$ cat src/rtl/bram_lsu_master.sv
// rtl/bram_lsu_master.sv - load/store initiator for the data_mem BRAM port B
//
// Purpose:
//   Turns one core load/store request (byte/half/word, signed/unsigned) into
//   enb/web/addrb/dinb beats on a 1-cycle registered-read BRAM. It then aligns
//   and extends the returned word. Requests are range-checked against
//   [MEM_OFFSET, MEM_OFFSET+MEM_BYTES). Misaligned or illegal-size requests are
//   answered with an error and never touch the BRAM.
//
// Optional feature macro: LSU_SPLIT_MISALIGN_EN
//   Undefined: a misaligned half or word is an error.
//   Defined:   an access that crosses a word boundary is split into two
//              consecutive beats (W, then W+4).
//
// Ports:
//   clk, reset                    clock and synchronous active-high reset
//   req_valid/req_ready           request handshake
//   req_we, req_size, req_unsigned, req_addr, req_wdata   request fields
//   rsp_valid, rsp_rdata, rsp_err one-cycle response, no backpressure
//   data_mem_*                    BRAM port B pins (clkb = clk, rstb tied 0)

module bram_lsu_master #(
  parameter logic [31:0] MEM_OFFSET = 32'h0000_0600,
  parameter int unsigned MEM_BYTES  = 16384
) (
  input  logic        clk,
  input  logic        reset,
  input  logic        req_valid,
  output logic        req_ready,
  input  logic        req_we,
  input  logic [1:0]  req_size,
  input  logic        req_unsigned,
  input  logic [31:0] req_addr,
  input  logic [31:0] req_wdata,
  output logic        rsp_valid,
  output logic [31:0] rsp_rdata,
  output logic        rsp_err,
  output logic        data_mem_clkb,
  output logic        data_mem_enb,
  output logic        data_mem_rstb,
  output logic [3:0]  data_mem_web,
  output logic [31:0] data_mem_addrb,
  output logic [31:0] data_mem_dinb,
  input  logic [31:0] data_mem_doutb,
  input  logic        data_mem_rstb_busy
);

  typedef enum logic [2:0] {IDLE, ISSUE, ISSUE2, CAPTURE, RESP, ERR} state_t;

  state_t      state;
  logic        we_q;
  logic        uns_q;
  logic [1:0]  size_q;
  logic [1:0]  lane_q;

  logic        accept;
  logic [31:0] off;
  logic [32:0] end_off;
  logic [2:0]  size_bytes;
  logic [3:0]  size_mask;
  logic [31:0] rep_data;
  logic [63:0] rep_rot;
  logic        misalign;
  logic        req_err;
  logic [31:0] rd_lane;
  logic [31:0] ld_data;

  assign data_mem_clkb = clk;
  assign data_mem_rstb = 1'b0;

  // RESP is the last cycle of a transaction; accepting there lets a new
  // request start back-to-back with the previous response.
  assign req_ready = ((state == IDLE) || (state == RESP)) & ~data_mem_rstb_busy & ~reset;
  assign accept    = req_valid & req_ready;

  always_comb begin
    size_bytes = 3'd4;
    size_mask  = 4'b1111;
    rep_data   = req_wdata;
    case (req_size)
      2'b00: begin
        size_bytes = 3'd1;
        size_mask  = 4'b0001;
        rep_data   = {4{req_wdata[7:0]}};
      end
      2'b01: begin
        size_bytes = 3'd2;
        size_mask  = 4'b0011;
        rep_data   = {2{req_wdata[15:0]}};
      end
      default: begin
        size_bytes = 3'd4;
        size_mask  = 4'b1111;
        rep_data   = req_wdata;
      end
    endcase
  end

  // Unsigned wrap of off makes addresses below MEM_OFFSET look huge, so one
  // compare covers both ends of the window. 33 bits keep off+size from wrapping.
  assign off     = req_addr - MEM_OFFSET;
  assign end_off = {1'b0, off} + {30'd0, size_bytes};

  // Replicated store data rotated into byte lanes; for aligned accesses the
  // rotation is the identity, for split accesses it places the low bytes at
  // the top of word W and the high bytes at the bottom of word W+4.
  assign rep_rot = {rep_data, rep_data} << {req_addr[1:0], 3'b000};

`ifdef LSU_SPLIT_MISALIGN_EN
  logic        span;
  logic        span_q;
  logic [7:0]  web_pair;
  logic [3:0]  web_hi_q;
  logic [31:0] lo_q;

  assign span     = ((req_size == 2'b01) && (req_addr[1:0] == 2'b11)) ||
                    ((req_size == 2'b10) && (req_addr[1:0] != 2'b00));
  assign misalign = 1'b0;
  assign web_pair = {4'b0000, size_mask} << req_addr[1:0];
  assign rd_lane  = 32'((span_q ? {data_mem_doutb, lo_q} : {32'd0, data_mem_doutb})
                        >> {lane_q, 3'b000});
`else
  logic [3:0] web_first;

  assign misalign  = ((req_size == 2'b01) && req_addr[0]) ||
                     ((req_size == 2'b10) && (req_addr[1:0] != 2'b00));
  assign web_first = size_mask << req_addr[1:0];
  assign rd_lane   = data_mem_doutb >> {lane_q, 3'b000};
`endif

  assign req_err = (req_size == 2'b11) || misalign || (end_off > 33'(MEM_BYTES));

  always_comb begin
    case (size_q)
      2'b00:   ld_data = {{24{~uns_q & rd_lane[7]}}, rd_lane[7:0]};
      2'b01:   ld_data = {{16{~uns_q & rd_lane[15]}}, rd_lane[15:0]};
      default: ld_data = rd_lane;
    endcase
  end

  always_ff @(posedge clk) begin
    if (reset) begin
      state          <= IDLE;
      data_mem_enb   <= 1'b0;
      data_mem_web   <= 4'b0000;
      data_mem_addrb <= 32'd0;
      data_mem_dinb  <= 32'd0;
      rsp_valid      <= 1'b0;
      rsp_rdata      <= 32'd0;
      rsp_err        <= 1'b0;
      we_q           <= 1'b0;
      uns_q          <= 1'b0;
      size_q         <= 2'b00;
      lane_q         <= 2'b00;
`ifdef LSU_SPLIT_MISALIGN_EN
      span_q         <= 1'b0;
      web_hi_q       <= 4'b0000;
      lo_q           <= 32'd0;
`endif
    end else begin
      rsp_valid <= 1'b0;
      rsp_err   <= 1'b0;
      rsp_rdata <= 32'd0;
      case (state)
        IDLE, RESP: begin
          state <= IDLE;
          if (accept) begin
            we_q   <= req_we;
            uns_q  <= req_unsigned;
            size_q <= req_size;
            lane_q <= req_addr[1:0];
            if (req_err) begin
              state     <= ERR;
              rsp_valid <= 1'b1;
              rsp_err   <= 1'b1;
            end else begin
              state          <= ISSUE;
              data_mem_enb   <= 1'b1;
              data_mem_addrb <= {off[31:2], 2'b00};
              data_mem_dinb  <= req_we ? rep_rot[63:32] : 32'd0;
`ifdef LSU_SPLIT_MISALIGN_EN
              span_q         <= span;
              data_mem_web   <= req_we ? web_pair[3:0] : 4'b0000;
              web_hi_q       <= req_we ? web_pair[7:4] : 4'b0000;
`else
              data_mem_web   <= req_we ? web_first : 4'b0000;
`endif
            end
          end
        end
        ISSUE: begin
`ifdef LSU_SPLIT_MISALIGN_EN
          if (span_q) begin
            state          <= ISSUE2;
            data_mem_addrb <= data_mem_addrb + 32'd4;
            data_mem_web   <= web_hi_q;
          end else begin
            state        <= CAPTURE;
            data_mem_enb <= 1'b0;
            data_mem_web <= 4'b0000;
          end
`else
          state        <= CAPTURE;
          data_mem_enb <= 1'b0;
          data_mem_web <= 4'b0000;
`endif
        end
`ifdef LSU_SPLIT_MISALIGN_EN
        ISSUE2: begin
          // First word of the split read is on doutb now.
          state        <= CAPTURE;
          data_mem_enb <= 1'b0;
          data_mem_web <= 4'b0000;
          lo_q         <= data_mem_doutb;
        end
`endif
        CAPTURE: begin
          state     <= RESP;
          rsp_valid <= 1'b1;
          rsp_rdata <= we_q ? 32'd0 : ld_data;
        end
        default: state <= IDLE;
      endcase
    end
  end

endmodule

$ cat config.mk
export PLATFORM = asap7
export DESIGN_NAME = bram_lsu_master
export DESIGN_NICKNAME = d
export VERILOG_FILES = /design/src/rtl/bram_lsu_master.sv
export SDC_FILE = /design/constraint.sdc
export NUM_CORES = 1
export LEC_CHECK = 0
export ABC_AREA = 1
export BUFFER_PORTS_ARGS = -buffer_cell BUFx2_ASAP7_75t_R
export CAP_MARGIN = 0
export CORE_MARGIN = 1.5
export CORE_UTILIZATION = 30
export CORNER = TC
export CTS_CLUSTER_SIZE = 14
export DETAILED_ROUTE_END_ITERATION = 8
export HOLD_SLACK_MARGIN = 12.0
export MAX_ROUTING_LAYER = M5
export SLEW_MARGIN = 20
export SYNTH_ARGS = -nofsm -noshare
export SYNTH_HDL_FRONTEND = slang
export SYNTH_SLANG_ARGS = --single-unit
export TNS_END_PERCENT = 30
$ cat constraint.sdc
# times in ps, capacitances in fF
create_clock -name clk -period 610 [get_ports clk]
set_input_delay 91.5 -clock clk [delete_from_list [all_inputs] [get_ports clk]]
set_output_delay 91.5 -clock clk [all_outputs]
set_load 1 [all_outputs]
; Word-level counts from Yosys, hierarchy flattened
; Index checks and enable logic that the tools add are counted.
[totals]
register_bits = 110
input_bits = 104
[op_classes]
add_sub_neg = 2
magnitude_cmp = 1
eq_ne = 9
shifts = 3
mux = 18
bitwise_logic = 11
reduce_logical = 17
[ops]
columns = cell, count
row1 = $pmux W32 S2, 2
row2 = $shl A64 B5 Y64, 1
row3 = $add A32 B3 Y33, 1
row4 = $gt A33 B15 Y1 const B, 1
row5 = $mux W32, 1
row6 = $shr A32 B5 Y32, 1
row7 = $sub A32 B11 Y32 const B, 1
row8 = $pmux W4 S2, 2
row9 = $mux W4, 3
row10 = $pmux W3 S3, 1
row11 = $mux W3, 2
row12 = $not A1 Y1, 6
row13 = $pmux W3 S2, 1
row14 = $reduce_and A3 Y1, 2
row15 = $and A1 B1 Y1, 5
row16 = $eq A2 B1 Y1 const B, 2
row17 = $eq A2 B2 Y1 const B, 2
row18 = $logic_not A2 Y1, 2
row19 = $logic_or A1 B1 Y1, 4
row20 = $mux W1, 4
row21 = $ne A2 B2 Y1 const B, 2
row22 = $pmux W1 S2, 2
row23 = $reduce_bool A2 Y1, 2
row24 = $reduce_or A2 Y1, 2
row25 = 8 further kinds, 9

; Logic depth before layout (Yosys ltp)
; Gate-level depths: netlist of the first run.
[logic_depth]
word_depth = 8
mapped_depth = 22
depth_no_buf = 20

==> results of run 1 <==
## path summary, 6_finish.rpt
kind,endpoint,slack [ps],cells after the start
worst max-delay path,data_mem_addrb[21],64,17
worst min-delay path,data_mem_web[3],39,2
worst max register to register,rsp_rdata[21],169,8
worst min register to register,we_q,53,1
## through the flow
stage | setup slack (ps) | hold WS, ps | area [µm²]
global placement | 3.04 | 53.5 | 151
global route | 44.2 | 31.7 | 154
CTS | 76.8 | 35.1 | 154
detailed placement | -2.92 | 53.5 | 151
finish | 64.3 | 38.6 | 154
floorplan | 59.1 | 51.0 | 136
## critical path: stages
cell	delay, ps
BUFx2	27
NOR2x2	23
NAND2x2	33
NOR2x2	30
NOR2x1	23
INVx1	18
NAND2x1	26
NOR3x1	40
INVx1	31
NOR3x1	33
OAI21x1	20
NOR3x1	21
NAND3x1	29
NOR3x2	21
NAND2x2	18
BUFx6f	42
AND3x4	43
## metal layers
metal  GRT usage [%]  part of all wire (%)
M6                 -                     0
M2              15.8                    43
M5              1.95                   4.3
M3              12.7                    44
M4              2.21                   8.4
M7                 -                     0
## cell families after synthesis
| family | Yosys count | share of synthesized area (%) |
|---|---|---|
| buf+inv | 272 | 11.1 |
| xor+xnor | 26 | 3.07 |
| simple gates | 476 | 36.3 |
| other cells | 1 | 0.0323 |
| flops | 110 | 23.7 |
| compound gates | 329 | 25.9 |
## sequential cells by signal, indices dropped and copies added, names as in the netlist, 2 cells and up
| signal | flops |
|---|---|
| data_mem_web | 4 |
| state | 3 |
| data_mem_dinb | 32 |
| rsp_rdata | 32 |
| data_mem_addrb | 30 |
| size_q | 2 |
| lane_q | 2 |
## power breakdown
part | total [mW] | switching, mW | internal, mW | leakage, nW
Clock | 0.144 | 0.0852 | 0.0593 | 3.11
Sequential | 0.216 | 0.00225 | 0.213 | 24.1
Combinational | 0.130 | 0.0767 | 0.0537 | 103
## cell usage in the layout (no fill, tap or decap)
cell and instances:
BUFx2 206, OA21x2 46, NAND2x1 94, NOR2x2 16
NAND2x2 8, CKINVDCx8 2, AOI21x1 68, NAND3x2 1
BUFx4 9, AOI211x1 1, XNOR2x2 5, AND3x4 18
OA211x2 2, AND2x2 62, XOR2x2 21, DFFHQNx1 110
OR3x1 10, CKINVDCx9p33 1, AOI22x1 1, INVx8 1
TIELOx1 3, NOR3x1 18, OR2x2 1, INVx1 198
BUFx24 1, BUFx10 1, NOR2x1 171, AO221x1 7
INVx3 4, OR4x1 4, NOR3x2 1, NAND3x1 31
AND3x1 41, BUFx3 15, AO21x1 124, AOI221x1 8
BUFx6f 4, OAI21x1 72, INVx2 4
## area by class of cell
cell class / count / area (µm²)
timing repair buffer: 224 / 16.8
tie: 3 / 0.131
clock inverter: 5 / 1.27
tap: 156 / 4.55
clock buffer: 12 / 1.63
sequential: 110 / 32.1
fill: 2243 / 293
multi-input combinational: 831 / 88.4
inverter: 205 / 9.11
==> summary.md, run 1 <==
| Metric | Value |
|---|---|
| Outcome | finished, final reports clean |
| Maximum VDD drop | 2200 µV |
| Largest cells by area after synthesis | DFFHQNx1, NOR2x1, AO21x1, INVx1, OAI21x1 |
| Antenna-violating nets left | 0 |
| Cell taking the most area after synthesis | DFFHQNx1 |
| Initial Utilization | 30.3% |
| Sequential element share of the synthesized area | 23.7% |
| Most numerous cell in the Yosys netlist | INVx1 |
| Warnings, synthesis | 1 |
| Synth unique cells | 34 |
| CP Max Fanout | 37 |
| Maximum root-to-sink buffer count | 2 |
| CP required | 667 ps |
| R2r startpoint | lane_q[0] |
| Root Buffer | BUFx4 |
| WL M2 | 1430 µm |
| Post-CTS Setup Inserts | 0 |
| Htree depth | 3 |
| Area delta synth->final | 13.6% |
| Slew Viols, Final | 0 |
| Reg clk slew, reported paths | 37 ps |
| Iter 0 DRT Violations | 186 |
| Residual DRC | 0 |
| Period utilization | 89.5% |
| Hpwl dp | 2830 µm |
| Yosys reg bits | 110 |
| Die Area | 589 µm² |
| Final setup vio count | 0 |
| Final hold violations | 0 |
| Routed vias | 9957 |
| Post-Synthesis Cell Area | 136 µm² |
| Final layout net count | 1489 |
| Share of layout cells above drive strength 1 | 30.9% |
| Die Span Y | 24.3 µm |
| Syn avg cell area | 0.112 µm² |
| Share of the synthesized area in the top cell type | 23.7% |
| Diodes inserted | 0 |
| Post-Synthesis Cells | 1214 |
| Grt ovf | 0 |
| GP Congestion | 0.630 |
| Lkg Pwr | 130 nW |
| Crit path from | req_addr[11] |
| CP Launch Type | input port |
| I/O Buffers | 206 |
| Gr usage total | 8.69% |
| Finished Layout Cells | 1546 |
| Worst Hold Class | in -> reg |
| Tot Pwr | 491 µW |
| DP Cell Count | 1530 |
| CP Data Arrival Time | 602 ps |
| Fmax | 1.83 GHz |
| WL M4 | 278 µm |
| Post-CTS Resized | 0 |
| DR WL M3 | 1480 µm |
| DR WL/cell | 2.15 µm |
| Cts hold-fix bufs | 0 |
| Setup TNS | 0 ps |
| Relative slew margins | 38.5% |
| Pwr dens | 3190 nW/µm² |
| Vias per cell | 6.44 |
| Die X | 24.3 µm |
| Asr flop ratio synth | 0% |
| # rows | 78 |
| CP endpoint kind | flip-flop |
| Num CTS Buffers | 9 |
| Min-delay src | reset |
| Fin util | 34.5% |
| DRT Pass-1 Iters | 4 |
| Post-synth top cells | INVx1, NOR2x1, AO21x1, DFFHQNx1, NAND2x1 |
| Critical path type | in -> reg |
| RSZ-0062 raised after global routing | false |
| Total I/O pin count | 210 |
| CTS tree | built |
| Max Cap Viol | 0 |
| First-pass GRT wire length | 5030 µm |
| Routed WL | 3330 µm |
| Fin crit period | 546 ps |
| Core footprint | 447 µm² |
| Worst-skew pair later-pin latency | 72 ps |
| Worst Clk Skew | 6.94 ps |
| Largest net degree at the start of global routing | 43 |
| Vias in the first global route | 9293 |
| Worst-margin pin slew | 197 ps |
| Top FF cell, synth | DFFHQNx1 |
No activity file was read; power rests on OpenSTA's default activity.
==> run 2, diff against run 1 <==
- REMOVE_ABC_BUFFERS: unset -> 1
==> run 2 against run 1 <==
  * Setup slack better by 8.6 ps
  * Die area unchanged
  * Routed wire length up 1.4%
  * Fmax up 1.6%
  * Final area is 0.36% lower
  * Combinational power about the same
  * Power decreased by 0.31%
  * Clock skew grew 0.58 ps
  * Largest cell class unchanged
  * Largest power group unchanged
  * Highest routed layer unchanged
==> summary.md, run 2 (synthesized netlist as in run 1, its figures left out) <==
| Metric | Value |
|---|---|
| Largest regs | data_mem_dinb: 32 flops, rsp_rdata: 32 flops, data_mem_addrb: 30 flops |
| Post-CTS Setup Inserts | 0 (unchanged) |
| Slew Viols, Final | 0 (unchanged) |
| Period utilization | 88.0% (-1.4 points) |
| Crit path from | req_addr[11] |
| Pwr dens | 3190 nW/µm² (about the same) |
| Routed WL | 3380 µm (+1.4%) |
| Post-CTS Resized | 0 (unchanged) |
| Total I/O pin count | 210 (unchanged) |
| Maximum root-to-sink buffer count | 2 (unchanged) |
| Num CTS Buffers | 9 (unchanged) |
| R2R depth | 9 (+1) |
| CP bufs+invs | 4 (unchanged) |
| CP max stage delay | 43 ps (about the same) |
| CP Max Fanout | 37 (unchanged) |
| Stages on worst setup path | 19 (+2) |
| Die Span Y | 24.3 µm (unchanged) |
| Tot Pwr | 489 µW (-0.31%) |
| CP most frequent cell | NAND2x2 |
| Relative slew margins | 33.4% (-5.1 points) |
| Largest net degree at the start of global routing | 71 (+65%) |
| Hold path cells | 2 (unchanged) |
| Final layout net count | 1490 (+0.067%) |
| Final worst setup slack | 73.0 ps (+8.64 ps) |
| Cell family with most CP delay | simple AND/OR/NAND/NOR gates |
| Commonest cells after routing, fill and taps aside | BUFx2, INVx1, NOR2x1 |
| Gr usage total | 9.00% (+0.31 points) |
| Htree depth | 3 (unchanged) |
| Vias per cell | 6.59 (+2.3%) |
| Critical path type | in -> reg |
| DR WL/cell | 2.18 µm (+1.4%) |
| Die X | 24.3 µm (unchanged) |
| Terminus of the critical flop-to-flop path | rsp_rdata[17] |
| RSZ-0062 raised after global routing | false |
| Fmax | 1.86 GHz (+1.6%) |
| Worst slack at placement | -0.260 ps (+2.66 ps) |
| R2r startpoint | lane_q[0] |
| Hpwl dp | 2740 µm (-3.4%) |
| Core footprint | 447 µm² (unchanged) |
| Final setup vio count | 0 (unchanged) |
| Cts hold-fix bufs | 0 (unchanged) |
| Maximum VDD drop | 1410 µV (-36%) |
| # rows | 78 (unchanged) |
| Switching power | 164 µW (-0.37%) |
| Final hold violations | 0 (unchanged) |
| Worst Clk Skew | 7.52 ps (+0.585 ps) |
| Fin area | 153 µm² (-0.36%) |
| DRT Pass-1 Iters | 4 (unchanged) |
| Area delta synth->final | 13.2% |
| Vias in the first global route | 9600 (+3.3%) |
| CP Data Arrival Time | 596 ps (-6 ps) |
| CP endpoint kind | flip-flop |
| R2r setup slk | 213 ps (+45 ps) |
| Critical Path Slowest Stage Cell | BUFx6f |
| Worst-margin pin slew | 213 ps (+16.4 ps) |
| Reg clk slew, reported paths | 34 ps (-3 ps) |
| Antenna-violating nets left | 0 (unchanged) |
| Iter 0 DRT Violations | 146 (-22%) |
| Worst-path cell chain | BUFx2, NOR2x2, NAND2x2, NOR2x2, NAND2x2, INVx2, NAND2x1, NAND2x1, NAND2x2, INVx1, NAND2x1, NOR2x1, AOI21x1, NOR3x1, NAND3x1, NOR3x2, NAND2x2, BUFx6f, AND3x4 |
| Die Area | 589 µm² (unchanged) |
| Clk pwr share | 29.1% (-0.4 points) |
| Share of layout cells above drive strength 1 | 30.9% (+0.050 points) |
| CP required | 669 ps (+3 ps) |
| I/O Buffers | 206 (unchanged) |
| Max Cap Viol | 0 (unchanged) |
| Internal power | 325 µW (-0.27%) |
| First-pass GRT wire length | 5180 µm (+2.9%) |
| Lkg Pwr | 130 nW (about the same) |
| Final hold slack | 36.6 ps (-2.01 ps) |
| Dpl cell area | 151 µm² (about the same) |
| Worst-skew pair later-pin latency | 74 ps (+2 ps) |
| GP Congestion | 0.604 (-4.2%) |
| CP Launch Type | input port |
| Fin crit period | 537 ps (-8.64 ps) |
| Root Buffer | BUFx4 |
| Sequential share of power | 44.0% (about the same) |
| CTS tree | built |
| Routed vias | 10.2k (+2.3%) |
| Switching share of total power | 33.4% (about the same) |
| Worst Hold Class | in -> reg |
| Outcome | finished, final reports clean |
| Most common cell after layout, fill and taps aside | BUFx2 |
| Gate power share | 27.0% (+0.4 points) |
| Initial Utilization | 30.3% (unchanged) |
| Diodes inserted | 0 (unchanged) |
| Residual DRC | 0 (unchanged) |
| Worst Setup EP | data_mem_addrb[17] |
| Grt ovf | 0 (unchanged) |
## run 2: layout make-up
type	count	area, µm²
multi-input combinational	831	88.4
timing repair buffer	225	16.9
clock buffer	12	1.63
fill	2243	293
sequential	110	32.1
inverter	205	9.11
clock inverter	5	0.627
tap	156	4.55
tie	3	0.131
## run 2: power groups by stage
stage / Sequential [mW] / Clock (mW) / Combinational (mW)
3_5_place_dp: 0.225 / 0.00248 / 0.133
4_1_cts: 0.215 / 0.147 / 0.133
2_1_floorplan: 0.225 / 0 / 0.0968
3_3_place_gp: 0.225 / 0.00248 / 0.132
5_1_grt: 0.215 / 0.153 / 0.139
6_report: 0.215 / 0.142 / 0.132
## run 2: how the worst min path moves through the flow
stage | endpoint | start | slack [ps]
5_1_grt | uns_q | req_unsigned | 28
3_5_place_dp | we_q | we_q | 54
6_report | uns_q | req_unsigned | 37
4_1_cts | uns_q | req_unsigned | 30
2_1_floorplan | we_q | we_q | 51
3_3_place_gp | we_q | we_q | 54
## run 2: through the flow
step | TNS, ps | utilization, % | std cells
floorplan | -18117 | - | 1149
global placement | 0 | 33.9 | 1531
detailed placement | -0.260 | 33.9 | 1531
CTS | 0 | 34.3 | 1547
global route | 0 | 34.3 | 1547
finish | 0 | 34.3 | 1547
## run 2: layer usage
layer  global-route usage [%]  wire, µm
M7                          -         0
M6                          -         0
M5                       2.12       145
M4                       2.43       293
M3                       12.9      1480
M2                       16.5      1460
==> run 3, diff against run 2 <==
- BUFFER_PORTS_ARGS: -buffer_cell BUFx2_ASAP7_75t_R -> -buffer_cell BUFx4_ASAP7_75t_R
- clock period: 610 -> 450 ps (I/O delays scaled with it)
==> run 3 against run 2 <==
  * Sequential power grew 35%
  * First-iteration DRC count rose by 15%
  * Critical path depth up 2
  * Non-clock buffer count up 165
  * Clock power grew 21%
  * Global-route usage is 0.21 points higher
  * Final cell count rose by 11%
  * Sequential share of layout area shrank 2.5 points
  * Power up 39%
  * Routed wire length is 2.6% higher
  * Via count up 4.5%
==> summary.md, run 3 (synthesized netlist as in run 1, its figures left out) <==
| Metric | Value |
|---|---|
| Outcome | finished, final reports clean |
| Tot Pwr | 679 µW (+39%) |
| Pwr dens | 3890 nW/µm² (+22%) |
| Reg clk slew, reported paths | 36 ps (about the same) |
| Top layer in use | M5 |
| Antenna-violating nets left | 0 (unchanged) |
| R2r startpoint | lane_q[0] |
| Slew Viols, Final | 0 (unchanged) |
| First-pass GRT wire length | 5290 µm (+2.3%) |
| Share of layout cells above drive strength 1 | 38.5% (+7.6 points) |
| CP Data Arrival Time | 494 ps (-102 ps) |
| # rows | 78 (unchanged) |
| Final hold violations | 0 (unchanged) |
| Maximum VDD drop | 2120 µV (+50%) |
| Area delta synth->final | 28.9% |
| CP Max Fanout | 9 (-76%) |
| Core footprint | 447 µm² (unchanged) |
| Routed WL | 3460 µm (+2.6%) |
| Max Cap Viol | 0 (unchanged) |
| Most common cell after layout, fill and taps aside | BUFx4 |
| Worst slack at placement | -69.4 ps (-69.2 ps) |
| Fin crit period | 438 ps |
| Fin area | 175 µm² (+14%) |
| Crit path from | req_addr[14] |
| Root Buffer | BUFx4 |
| Total I/O pin count | 210 (unchanged) |
| Dpl cell area | 172 µm² (+14%) |
| Finished Layout Cells | 1712 (+11%) |
| Fin util | 39.1% (+4.8 points) |
| Multi-input gate area | 88.6 µm² (+0.21%) |
| Die Area | 589 µm² (unchanged) |
| WL M4 | 293 µm (unchanged) |
| Grt ovf | 0 (unchanged) |
| Maximum root-to-sink buffer count | 2 (unchanged) |
| Commonest cells after routing, fill and taps aside | BUFx4, INVx1, NOR2x1, BUFx3, AO21x1 |
| Iter 0 DRT Violations | 168 (+15%) |
| DRT Pass-1 Iters | 4 (unchanged) |
| Vias per cell | 6.22 (-5.6%) |
| Min-delay src | req_unsigned |
| Period utilization | 97.3% |
| Htree depth | 3 (unchanged) |
| Worst-skew pair later-pin latency | 72 ps (-2 ps) |
| CP Launch Type | input port |
| Residual DRC | 0 (unchanged) |
| Die Span Y | 24.3 µm (unchanged) |
| I/O Buffers | 206 (unchanged) |
| Worst Hold Class | in -> reg |
| Worst-margin pin slew | 220 ps (+7.38 ps) |
| Final layout net count | 1655 (+11%) |
| DR WL M3 | 1570 µm (+5.8%) |
| DP Cell Count | 1693 (+11%) |
| CTS tree | built |
| CP required | 507 ps (-163 ps) |
| Initial Utilization | 30.3% (unchanged) |
| Setup TNS | 0 ps (unchanged) |
| Final hold slack | 19.6 ps (-16.9 ps) |
| Critical path type | in -> reg |
| Final setup vio count | 0 (unchanged) |
| Fmax | 2.28 GHz |
| WL M2 | 1470 µm (+0.82%) |
| Num CTS Buffers | 9 (unchanged) |
| GP Congestion | 0.609 (+0.89%) |
| Fillers | 2300 (+2.5%) |
| Hpwl dp | 2910 µm (+6.1%) |
| Die X | 24.3 µm (unchanged) |
| Relative slew margins | 31.1% (-2.3 points) |
| Final worst setup slack | 12.3 ps (-60.7 ps) |
| Gr usage total | 9.21% (+0.21 points) |
| Largest net degree at the start of global routing | 71 (unchanged) |
| Largest regs | data_mem_dinb: 32 flops, rsp_rdata: 32 flops, data_mem_addrb: 30 flops |
| Storage element area | 32.1 µm² (unchanged) |
| Lkg Pwr | 169 nW (+30%) |
| Diodes inserted | 0 (unchanged) |
| Routed vias | 10.6k (+4.5%) |
| CP endpoint kind | flip-flop |
| Vias in the first global route | 10.1k (+4.7%) |
| DR WL/cell | 2.02 µm (-7.3%) |
| Worst Clk Skew | 5.57 ps (-1.96 ps) |
-- run 3: final cells by class --
cell class / count / area share, %
clock buffer: 10 / 0.584
tap: 156 / 2.60
clock inverter: 7 / 0.826
tie: 3 / 0.0751
inverter: 205 / 5.23
timing repair buffer: 390 / 21.6
sequential: 110 / 18.4
multi-input combinational: 831 / 50.7
-- run 3: per-layer routing --
| metal | vias up | track usage (%) |
|---|---|---|
| M4 | 94 | 2.61 |
| M5 | 0 | 1.98 |
| M3 | 446 | 13.5 |
| M7 | - | - |
| M6 | 0 | - |
| M2 | 5576 | 16.5 |
| M1 | 4531 | - |
-- run 3: what timing repair did --
action | 4_1_cts | 5_1_grt
setup buffers | 0 | 2
endpoints found under the setup margin | 0 | 60
resized for setup | 0 | 5
hold buffers | 0 | 1
hold endpoints to repair | 0 | 4
-- run 3: critical path: stages --
cell	delay (ps)
BUFx4	21
BUFx3	18
NOR2x1	19
NAND2x1	20
INVx1	12
NAND2x1	13
NOR2x1	16
NOR2x1	26
INVx1	19
NAND2x1	16
NOR2x1	18
NAND2x1	27
NOR3x1	26
OAI21x1	17
NOR2x1	14
NAND3x1	24
NOR3x2	21
NAND2x2	21
BUFx3	38
NOR2x1	23
NOR2x2	12
-- run 3: power by group --
group / switching [mW] / total [mW] / internal (mW)
Clock: 0.119 / 0.172 / 0.0534
Combinational: 0.112 / 0.216 / 0.104
Sequential: 0.00143 / 0.291 / 0.289
-- run 3: worst paths after layout --
path	cells past startpoint	endpoint	slack, ps
worst min-delay path	2	uns_q	20
worst max-delay path	21	data_mem_addrb[8]	12
worst max register to register	7	rsp_rdata[22]	110
worst min register to register	1	we_q	51
